$ cat src/rtl/calc_pkg.sv
// Shared definitions for the calculator datapath: controller state encoding
// and default datapath widths.
package calc_pkg;

    localparam int unsigned CALC_DATA_W = 32;
    localparam int unsigned CALC_ADDR_W = 8;

    typedef enum logic [1:0] {
        IDLE  = 2'd0,
        WRITE = 2'd1,
        READ  = 2'd2
    } state_e;

endpackage : calc_pkg

$ cat src/rtl/calc_stack_ctrl.sv
// Operand-stack controller: maps push/pop/clear commands onto a word memory
// with a combinational read port, presenting a LIFO with full/empty/err status.
module calc_stack_ctrl
    import calc_pkg::*;
#(
    parameter int unsigned DEPTH     = 8,
    parameter int unsigned ADDR_W    = CALC_ADDR_W,
    parameter int unsigned DATA_W    = CALC_DATA_W,
    parameter int unsigned BASE_ADDR = 0
) (
    input  logic                       clk,
    input  logic                       rst_n,
    input  logic                       push,
    input  logic                       pop,
    input  logic                       clear,
    input  logic [DATA_W-1:0]          push_data,
    output logic                       cmd_ready,
    output logic                       resp_valid,
    output logic [DATA_W-1:0]          resp_data,
    output logic [$clog2(DEPTH+1)-1:0] count,
    output logic                       full,
    output logic                       empty,
    output logic                       err,
    output logic [ADDR_W-1:0]          mem_address,
    output logic [DATA_W-1:0]          mem_data,
    output logic                       mem_we,
    input  logic [DATA_W-1:0]          mem_data_out
);

    localparam int unsigned CW = $clog2(DEPTH + 1);
    localparam logic [ADDR_W-1:0] BASE = ADDR_W'(BASE_ADDR);

    if (longint'(BASE_ADDR) + longint'(DEPTH) > (longint'(1) << ADDR_W)) begin : g_param_chk
        $error("calc_stack_ctrl: BASE_ADDR+DEPTH exceeds the address space");
    end

    state_e              state_q, state_d;
    logic [CW-1:0]       count_q, count_d;
    logic [ADDR_W-1:0]   addr_q, addr_d;
    logic [DATA_W-1:0]   wdata_q, wdata_d;
    logic [DATA_W-1:0]   rdata_q, rdata_d;
    logic                rvalid_q, rvalid_d;
    logic                err_q, err_d;
    logic                we_q, we_d;
    logic                full_c, empty_c;

    assign full_c  = (count_q == CW'(DEPTH));
    assign empty_c = (count_q == '0);

    always_comb begin
        state_d  = state_q;
        count_d  = count_q;
        addr_d   = addr_q;
        wdata_d  = wdata_q;
        rdata_d  = rdata_q;
        rvalid_d = 1'b0;
        err_d    = 1'b0;
        we_d     = 1'b0;
        unique case (state_q)
            IDLE: begin
                if (clear) begin
                    count_d = '0;
                end else if (push && pop) begin
                    err_d = 1'b1;
                end else if (push) begin
                    if (full_c) begin
                        err_d = 1'b1;
                    end else begin
                        addr_d  = BASE + ADDR_W'(count_q);
                        wdata_d = push_data;
                        we_d    = 1'b1;
                        state_d = WRITE;
                    end
                end else if (pop) begin
                    if (empty_c) begin
                        err_d = 1'b1;
                    end else begin
                        addr_d  = BASE + ADDR_W'(count_q) - ADDR_W'(1);
                        state_d = READ;
                    end
                end
            end
            WRITE: begin
                count_d = count_q + CW'(1);
                state_d = IDLE;
            end
            READ: begin
                rdata_d  = mem_data_out;
                rvalid_d = 1'b1;
                count_d  = count_q - CW'(1);
                state_d  = IDLE;
            end
            default: state_d = IDLE;
        endcase
    end

    // Write enable has its own flop so the memory sees a clean, register-driven strobe.
    always_ff @(posedge clk or negedge rst_n) begin
        if (!rst_n) begin
            state_q  <= IDLE;
            count_q  <= '0;
            addr_q   <= BASE;
            wdata_q  <= '0;
            rdata_q  <= '0;
            rvalid_q <= 1'b0;
            err_q    <= 1'b0;
            we_q     <= 1'b0;
        end else begin
            state_q  <= state_d;
            count_q  <= count_d;
            addr_q   <= addr_d;
            wdata_q  <= wdata_d;
            rdata_q  <= rdata_d;
            rvalid_q <= rvalid_d;
            err_q    <= err_d;
            we_q     <= we_d;
        end
    end

    assign cmd_ready   = (state_q == IDLE);
    assign resp_valid  = rvalid_q;
    assign resp_data   = rdata_q;
    assign count       = count_q;
    assign full        = full_c;
    assign empty       = empty_c;
    assign err         = err_q;
    assign mem_address = addr_q;
    assign mem_data    = wdata_q;
    assign mem_we      = we_q;

endmodule : calc_stack_ctrl

$ cat config.mk
export PLATFORM = ihp-sg13g2
export DESIGN_NAME = calc_stack_ctrl
export DESIGN_NICKNAME = d
export VERILOG_FILES = /design/src/rtl/calc_pkg.sv /design/src/rtl/calc_stack_ctrl.sv
export SDC_FILE = /design/constraint.sdc
export NUM_CORES = 1
export LEC_CHECK = 0
export ABC_AREA = 1
export BUFFER_PORTS_ARGS = -buffer_cell sg13g2_buf_2
export CORE_MARGIN = 20
export CORE_UTILIZATION = 52
export DETAILED_ROUTE_END_ITERATION = 16
export PLACE_DENSITY = 0.9
export SLEW_MARGIN = 40
export SYNTH_ARGS = -nofsm -noshare
export SYNTH_HDL_FRONTEND = slang
export SYNTH_SLANG_ARGS = --single-unit
$ cat constraint.sdc
create_clock -name clk -period 2.5 [get_ports clk]
set_input_delay 0.5 -clock clk [delete_from_list [all_inputs] [get_ports clk]]
set_output_delay 0.5 -clock clk [all_outputs]
set_load 0.01 [all_outputs]
Yosys cells after proc, flatten, opt, wreduce, memory -nomap -nowiden. Cells that the tools add are included.

Equal/unequal tests: 11. $add $sub $neg: 3. Reductions and logical operators: 9. Order comparisons: 0. Shift operators: 0. Mux-type cells: 26. $mul: 0. Div/mod/pow operators: 0. Bitwise gates (word level): 3.

Operator list (count): $mux W8 (4); $mux W2 (7); $mux W1 (13); $pmux W4 S3 (1); $ne A2 B2 Y1 const B (5); $reduce_and A5 Y1 (2); $ne A3 B3 Y1 const B (3); $reduce_and A6 Y1 (1); $sub A4 B1 Y5 const B (1); $add A4 B1 Y4 const B (1); $eq A4 B4 Y1 const B (1); $logic_not A4 Y1 (1); $mux W4 (1); $sub A4 B1 Y4 const B (1); $not A1 Y1 (3); $reduce_bool A3 Y1 (1); $eq A2 B1 Y1 const B (1); $eq A2 B2 Y1 const B (1); $logic_not A2 Y1 (1); $reduce_and A2 Y1 (1); $reduce_bool A2 Y1 (1); $logic_and A1 B1 Y1 (1).

Bits in writable memories: 0. Memories: 0. Bits in latches: 0. Memory bits (read-only): 0. Flip-flop bits (word level): 81. Input port bits: 69.

Logic depth before layout (Yosys ltp). Gate-level depths: netlist (run 1).

Word-level depth: 7. Depth in mapped cells: 10.

Worst setup path before layout (run 1). OpenSTA, ideal clock, no wires.

Kind: input to register. Start: in pop. End: reg wdata_q[10] (netlist: mem_data[10]). Arrival time: 1.068 ns. Path slack: 1.314 ns. Setup time: 0.118 ns. Stages on the path: 6. Required time: 2.382 ns. Buffers on the path: 2. Cell sequence: a21o_1 nor3_2 nand2_1 buf_8 buf_8 mux2_1.

Cells in the longest elaborated chain, start to end: 3.

RTL lines: start, declared (RTL line calc_stack_ctrl.sv:14) `input logic pop,`; $logic_and A1 B1 Y1 (RTL line calc_stack_ctrl.sv:63) `end else if (push && pop) begin`; $not A1 Y1 (no line); $reduce_and A5 Y1 (no line); end signal, assigned (RTL line calc_stack_ctrl.sv:112) `wdata_q <= wdata_d;`; end, declared (RTL line calc_stack_ctrl.sv:40) `logic [DATA_W-1:0] wdata_q, wdata_d;`.

Every way passes these cells. A chain may end at the register's enable or synchronous reset.

Final worst setup path (run 1).
Start: reg count_q[2] (netlist: count[2]). End: out full.

Cells in the longest elaborated chain, start to end: 1.

RTL lines: start, declared (RTL line calc_stack_ctrl.sv:38) `logic [CW-1:0] count_q, count_d;`; start signal, assigned (RTL line calc_stack_ctrl.sv:110) `count_q <= count_d;`; $eq A4 B4 Y1 (RTL line calc_stack_ctrl.sv:47) `assign full_c = (count_q == CW'(DEPTH));`; end, declared (RTL line calc_stack_ctrl.sv:21) `output logic full,`.

Every way passes these cells.

==> flow_metrics.tcl, run 1 <==
set metrics [dict create \
    ys_seq_elements 78 \
    netSwitchingFraction_pct 21.3 \
    cts_resized 0 \
    hp-class "reg -> reg" \
    finalMaxSlewViolations 0 \
    peakVddDrop_mv 5.18 \
    worst-path-max-fanout 6 \
    seq_power_share_pct 58.6 \
    fraction_of_post_synthesis_cell_area_in_the_top_cell_type_by_area_pct 66.2 \
    most_repeated_cell_in_the_gate_level_netlist_after_synthesis "sg13g2_dfrbpq_1" \
    clock_path_buffers 2 \
    layoutNonFillerInstCount 404 \
    dieArea_mm2 0.0211 \
    regArea_mm2 0.00382 \
    post_synth.cell_area_avg_um2 25.8 \
    clkSinkCount 78 \
    timing.max_cap.violations 0 \
    pin_count_of_the_biggest_net_entering_global_routing 17 \
    synth_nets 293 \
    clock.fmax_mhz 653 \
    vias_per_cell 5.50 \
    finalNetCount 473 \
    grt_overflow_total 0 \
    fraction_of_final_layout_cells_sized_beyond_drive_strength_1_pct 43.1 \
    drt_pass1_iterations 4 \
    cp.arrival_ns 1.03 \
    synthTopCellsByCount "sg13g2_dfrbpq_1, sg13g2_mux2_1, sg13g2_inv_1, sg13g2_nand2_1, sg13g2_nor2_1" \
    max_fanout_violation_count 1 \
    rows 27 \
    run_status "complete, but fails checks" \
    ys.warnings.count 1 \
    rsz0062_at_grt "false" \
    setup_tns_ns 0 \
    post-cts-setup-buffer-count 0 \
    antenna_violating_nets_post_route 0 \
    design.portCount 151 \
    p_int_mw 3.29 \
    grt_pass1_vias 2404 \
    startpoint_type "flip-flop" \
    initial_standard_cell_utilization_of_the_core_pct 53.8 \
    synth_cell_type_count 22 \
    cellPowerDensity_mw_per_mm2 556 \
    timing_worst_slew_pin_value_ns 0.235 \
    pwr-share-comb_pct 22.4 \
    dpl.cell_count 385 \
    clock-skew-final_ns 0.00183 \
    drc_violation_count_after_routing 0 \
    die_h_um 145 \
    reported_leakage_power_nw 260 \
    grt_antenna_before_repair 0 \
    worst_r2r_path_depth 6 \
    multi_input_gate_area_in_the_final_layout_mm2 0.00167 \
    cts.clk_slew.worst_paths_ns 0.03 \
    numCtsBuffers 17 \
    reg2reg_to "mem_data[21]$_DFFE_PN0P_" \
    fill_cells 470 \
    netlist_area_mm2 0.00578 \
    clock-root-buffer "sg13g2_buf_4" \
    end_kind "output port" \
    clock_power_share_pct 19.0 \
    r2r-start "count[2]$_DFFE_PN0P_" \
    grt_first_pass_wirelength_um 18500 \
    synthCells 224 \
    tritoncts_clock_tree "built" \
    synth_seq_area_share_pct 66.2 \
    routed_wirelength_um 12600 \
    fp.dieW_um 145 \
    grtUsageTotal_pct 8.08 \
    antenna_cells 0 \
    setup.reg_to_reg.worst_slack_ns 1.04 \
    fin_crit_sh_pct 61.3 \
    avgRoutedWirePerCell_um 31.2 \
    cts.htree.levels 4 \
    vias 2220 \
    numPortBuffers 150 \
    finish.utilization_pct 70.1 \
    worstSetupStartpoint "count[2]$_DFFE_PN0P_" \
    coreArea_mm2 0.0107 \
    switchingPower_mw 0.889 \
    gp_congestion 0.569 \
    synth.largest_area_cell "sg13g2_dfrbpq_1" \
    final-hold-violation-count 0 \
    relSlewSlack_pct 90.6 \
    critPathKind "reg -> out" \
    dominantRegCellSynth "sg13g2_dfrbpq_1" \
    detailedRoute.firstIterationViolations 71 \
    critical_path.endpoint "full" \
    synthToLayoutAreaGrowth_pct 30.2 \
    top_area_cells_in_the_synthesized_netlist "sg13g2_dfrbpq_1, sg13g2_mux2_1, sg13g2_buf_8, sg13g2_nand2_1, sg13g2_inv_1" \
    detailed_place_hpwl_um 10300 \
    fin_crit_ns 1.53 \
    setup_viol_count_final 0 \
    ctsHoldBuffers 0 \
    violations "max-fanout violations" \
    num_tap_cells 0 \
    clkLatencyLatePin_ns 0.33 \
    cp.required_ns 2.00 \
]
[metrics by stage]
stage / worst slack, ns / power (mW) / area, um^2 / hold WS (ns)
after global routing: 0.881 / 4.35 / 7520 / 0.294
after global placement: 0.875 / 3.37 / 7120 / 0.294
after detailed placement: 0.809 / 3.41 / 7120 / 0.303
final: 0.968 / 4.18 / 7520 / 0.314
after floorplan: 1.31 / 2.90 / 5780 / 0.306
after CTS: 0.962 / 4.22 / 7520 / 0.301
[worst min-delay path by stage]
stage | start | to | depth (start not counted)
floorplan | mem_address[0]$_DFFE_PN0P_ | mem_address[0]$_DFFE_PN0P_ | 2
global placement | mem_address[2]$_DFFE_PN0P_ | mem_address[2]$_DFFE_PN0P_ | 2
detailed placement | mem_address[6]$_DFFE_PN0P_ | mem_address[6]$_DFFE_PN0P_ | 1
CTS | clear | err$_DFF_PN0_ | 2
global route | clear | err$_DFF_PN0_ | 2
finish | mem_address[6]$_DFFE_PN0P_ | mem_address[6]$_DFFE_PN0P_ | 1
[power by group through the flow]
| stage | sequential (mW) | combinational [mW] | clock, mW |
|---|---|---|---|
| after global routing | 2.49 | 1.01 | 0.856 |
| final | 2.45 | 0.937 | 0.792 |
| after floorplan | 2.53 | 0.367 | 0 |
| after CTS | 2.45 | 0.952 | 0.810 |
| after detailed placement | 2.47 | 0.944 | 0 |
| after global placement | 2.45 | 0.921 | 0 |
[area by class of cell]
class | instances | share of cell area [%]
sequential | 78 | 50.8
multi-input combinational | 118 | 22.2
timing repair buffer | 173 | 20.4
clock buffer | 17 | 5.21
inverter | 16 | 1.23
clock inverter | 2 | 0.145
[kinds of logic after synthesis]
kind of cell,share of synthesized area (%)
flip-flops,66.2
buffers and inverters,4.90
multiplexers,20.1
AO/OA/AOI/OAI,1.95
XOR/XNOR,1.51
AND/OR/NAND/NOR,5.37
[per-layer routing]
| metal | wire, um | track usage (%) | share of wire (%) |
|---|---|---|---|
| Metal2 | 7220 | 21.6 | 57 |
| Metal3 | 5320 | 11.9 | 42 |
| Metal4 | 64 | 0 | 0.51 |
| Metal5 | 0 | 0 | 0 |
[critical path, stage by stage (launching register included)]
cell and delay (ns):
sg13g2_dfrbpq_1 0.24, sg13g2_inv_1 0.11, sg13g2_nand4_1 0.16, sg13g2_inv_1 0.09
sg13g2_buf_2 0.10
[cells in the final DEF (no fill, tap or decap)]
cell / n
sg13g2_nor2_1: 8
sg13g2_buf_2: 152
sg13g2_a21o_1: 1
sg13g2_buf_8: 16
sg13g2_nor2b_1: 1
sg13g2_nand2_2: 2
sg13g2_buf_1: 21
sg13g2_nand4_1: 1
sg13g2_nand2b_1: 2
sg13g2_xnor2_1: 5
sg13g2_nand2_1: 15
sg13g2_nor3_2: 1
sg13g2_xor2_1: 1
sg13g2_mux2_1: 64
sg13g2_inv_4: 1
sg13g2_nand3_1: 3
sg13g2_buf_4: 1
sg13g2_o21ai_1: 4
sg13g2_inv_1: 17
sg13g2_nor4_2: 1
sg13g2_dfrbpq_1: 78
sg13g2_nor3_1: 2
sg13g2_a21oi_1: 7
[flip-flops by register name (all words and copies together) (netlist names)]
name,count
count,4
err,1
mem_address,5
mem_data,32
mem_we,1
resp_data,32
resp_valid,1
state_q,2
(Power assumes the default switching activity.)
==> inputs of run 2 (changes only) <==
CORE_UTILIZATION = 44   (was 52)
PLACE_DENSITY = 0.81   (was 0.9)
clock period = 1.3 ns   (was 2.5 ns; I/O delays follow)
==> flow_metrics.tcl, run 2 (synthesis gave the netlist of run 1 again) <==
set metrics [dict create \
    ctsHoldBuffers 0 \
    metal3_length_um 4870 \
    timing.max_cap.violations 0 \
    hold_path_startpoint "clear" \
    dpl.cell_count 393 \
    dr_wl_metal4_um 64 \
    fin_crit_sh_pct 93.9 \
    finish.utilization_pct 60.9 \
    design.portCount 151 \
    post-layout-total-power_mw 8.04 \
    final_cell_area_mm2 0.00762 \
    globalRoutemetal2Util_pct 20.2 \
    fraction_of_final_layout_cells_sized_beyond_drive_strength_1_pct 44.2 \
    post-cts-setup-buffer-count 0 \
    detailedRoute.firstIterationViolations 92 \
    grt_most_used_layer "Metal2" \
    finalNetCount 481 \
    relSlewSlack_pct 90.7 \
    final_common_cell "sg13g2_buf_2" \
    synthToLayoutAreaGrowth_pct 32.0 \
    rows 29 \
    sequence_of_cells_on_the_critical_path "buf_1, nor4_2, buf_2" \
    antenna_violating_nets_post_route 0 \
    die_h_um 155 \
    initial_standard_cell_utilization_of_the_core_pct 46.1 \
    drt_pass1_iterations 4 \
    setup_viol_count_final 0 \
    clock_path_buffers 2 \
    rsz0062_at_grt "false" \
    clkLatencyLatePin_ns 0.33 \
    tritoncts_clock_tree "built" \
    worstHoldPathCells 2 \
    crit_buf_inv 2 \
    clock-root-buffer "sg13g2_buf_4" \
    max_fanout_violation_count 1 \
    violations "max-fanout violations" \
    layoutNonFillerInstCount 412 \
    grt_first_pass_wirelength_um 18500 \
    fin_crit_ns 1.22 \
    coreArea_mm2 0.0125 \
    hp-class "in -> reg" \
    timing_worst_slew_pin_value_ns 0.234 \
    critical-path-max-stage-delay_ns 0.20 \
    grt_overflow_total 0 \
    pin_count_of_the_biggest_net_entering_global_routing 17 \
    grt_antenna_before_repair 0 \
    worstSetupStartpoint "count[2]$_DFFE_PN0P_" \
    critPathKind "reg -> out" \
    peakVddDrop_mv 15.5 \
    dieArea_mm2 0.0239 \
    end_kind "output port" \
    clock.fmax_mhz 819 \
    global_route_metal3_usage_pct 9.94 \
    drt-metal2-wl_um 7700 \
    detailed_place_hpwl_um 10500 \
    most-common-layout-cells "sg13g2_buf_2, sg13g2_dfrbpq_1, sg13g2_mux2_1" \
    holdPathEnd "err$_DFF_PN0_" \
    num_tap_cells 0 \
    run_status "complete, but fails checks" \
    crit_slowest_cell "sg13g2_nor4_2" \
    numPortBuffers 150 \
    crit_family "buffers and inverters" \
    grt.metal4_usage_pct 0 \
    clock-skew-final_ns 0.00490 \
    gp_congestion 0.550 \
    numCtsBuffers 17 \
    r2r-start "count[2]$_DFFE_PN0P_" \
    cp.required_ns 1.04 \
    post-place-ws_ns 0.111 \
    cellPowerDensity_mw_per_mm2 1060 \
    avgRoutedWirePerCell_um 30.7 \
    grtUsageTotal_pct 7.22 \
    postLayoutSetupSlackWorst_ns 0.0793 \
    cts.clk_slew.worst_paths_ns 0.03 \
    worst-path-max-fanout 5 \
    worst_r2r_path_depth 6 \
    finalMaxSlewViolations 0 \
    reported_leakage_power_nw 365 \
    vias 2213 \
    reg2reg_to "mem_data[8]$_DFFE_PN0P_" \
    vias_per_cell 5.37 \
    cts.htree.levels 4 \
    antenna_cells 0 \
    setup_tns_ns 0 \
    drc_violation_count_after_routing 0 \
    startpoint_type "flip-flop" \
    cp.arrival_ns 0.96 \
    setup.reg_to_reg.worst_slack_ns 0.19 \
    routed_wirelength_um 12600 \
    whs_ns 0.0707 \
    final-hold-violation-count 0 \
    cts_resized 0 \
    fp.dieW_um 155 \
    dpl_cell_area_mm2 0.00722 \
    clkSinkCount 78 \
    grt_pass1_vias 2443 \
]
-- run 2: cell count changes in the layout (fill, tap and decap cells not counted), sizes merged --
cell and delta:
buf +8
-- run 2: how the worst max path moves through the flow --
| stage | to | slack, ns | depth (start not counted) |
|---|---|---|---|
| after floorplan | mem_data[10]$_DFFE_PN0P_ | 0.34 | 6 |
| after CTS | empty | 0.06 | 3 |
| after detailed placement | mem_data[26]$_DFFE_PN0P_ | 0.11 | 7 |
| after global placement | mem_data[9]$_DFFE_PN0P_ | 0.16 | 7 |
| final | empty | 0.08 | 3 |
| after global routing | empty | 0.02 | 3 |
-- run 2: cell type report --
class                      count  area [um^2]
clock buffer                  17          392
clock inverter                 2         10.9
fill                         617         4900
inverter                      16         92.5
multi-input combinational    118         1670
sequential                    78         3820
timing repair buffer         181         1630
-- run 2: layer usage --
layer / up-vias / part of all wire, %
Metal5: - / 0
Metal4: 0 / 0.51
Metal3: 13 / 39
Metal2: 1004 / 61
Metal1: 1196 / -
-- run 2: report_power, final --
part / internal [mW] / switching, mW / total, mW
logic: 1.00 / 0.808 / 1.81
clock network: 0.930 / 0.600 / 1.53
registers: 4.41 / 0.294 / 4.70
total: 6.34 / 1.70 / 8.04
-- run 2: worst register-to-register path, stage delays in order, from the launching register on --
cell and delay [ns]:
sg13g2_dfrbpq_1 0.18, sg13g2_inv_1 0.06, sg13g2_nand4_1 0.17, sg13g2_nand2_1 0.09, sg13g2_buf_2 0.16, sg13g2_buf_4 0.16
sg13g2_mux2_1 0.17
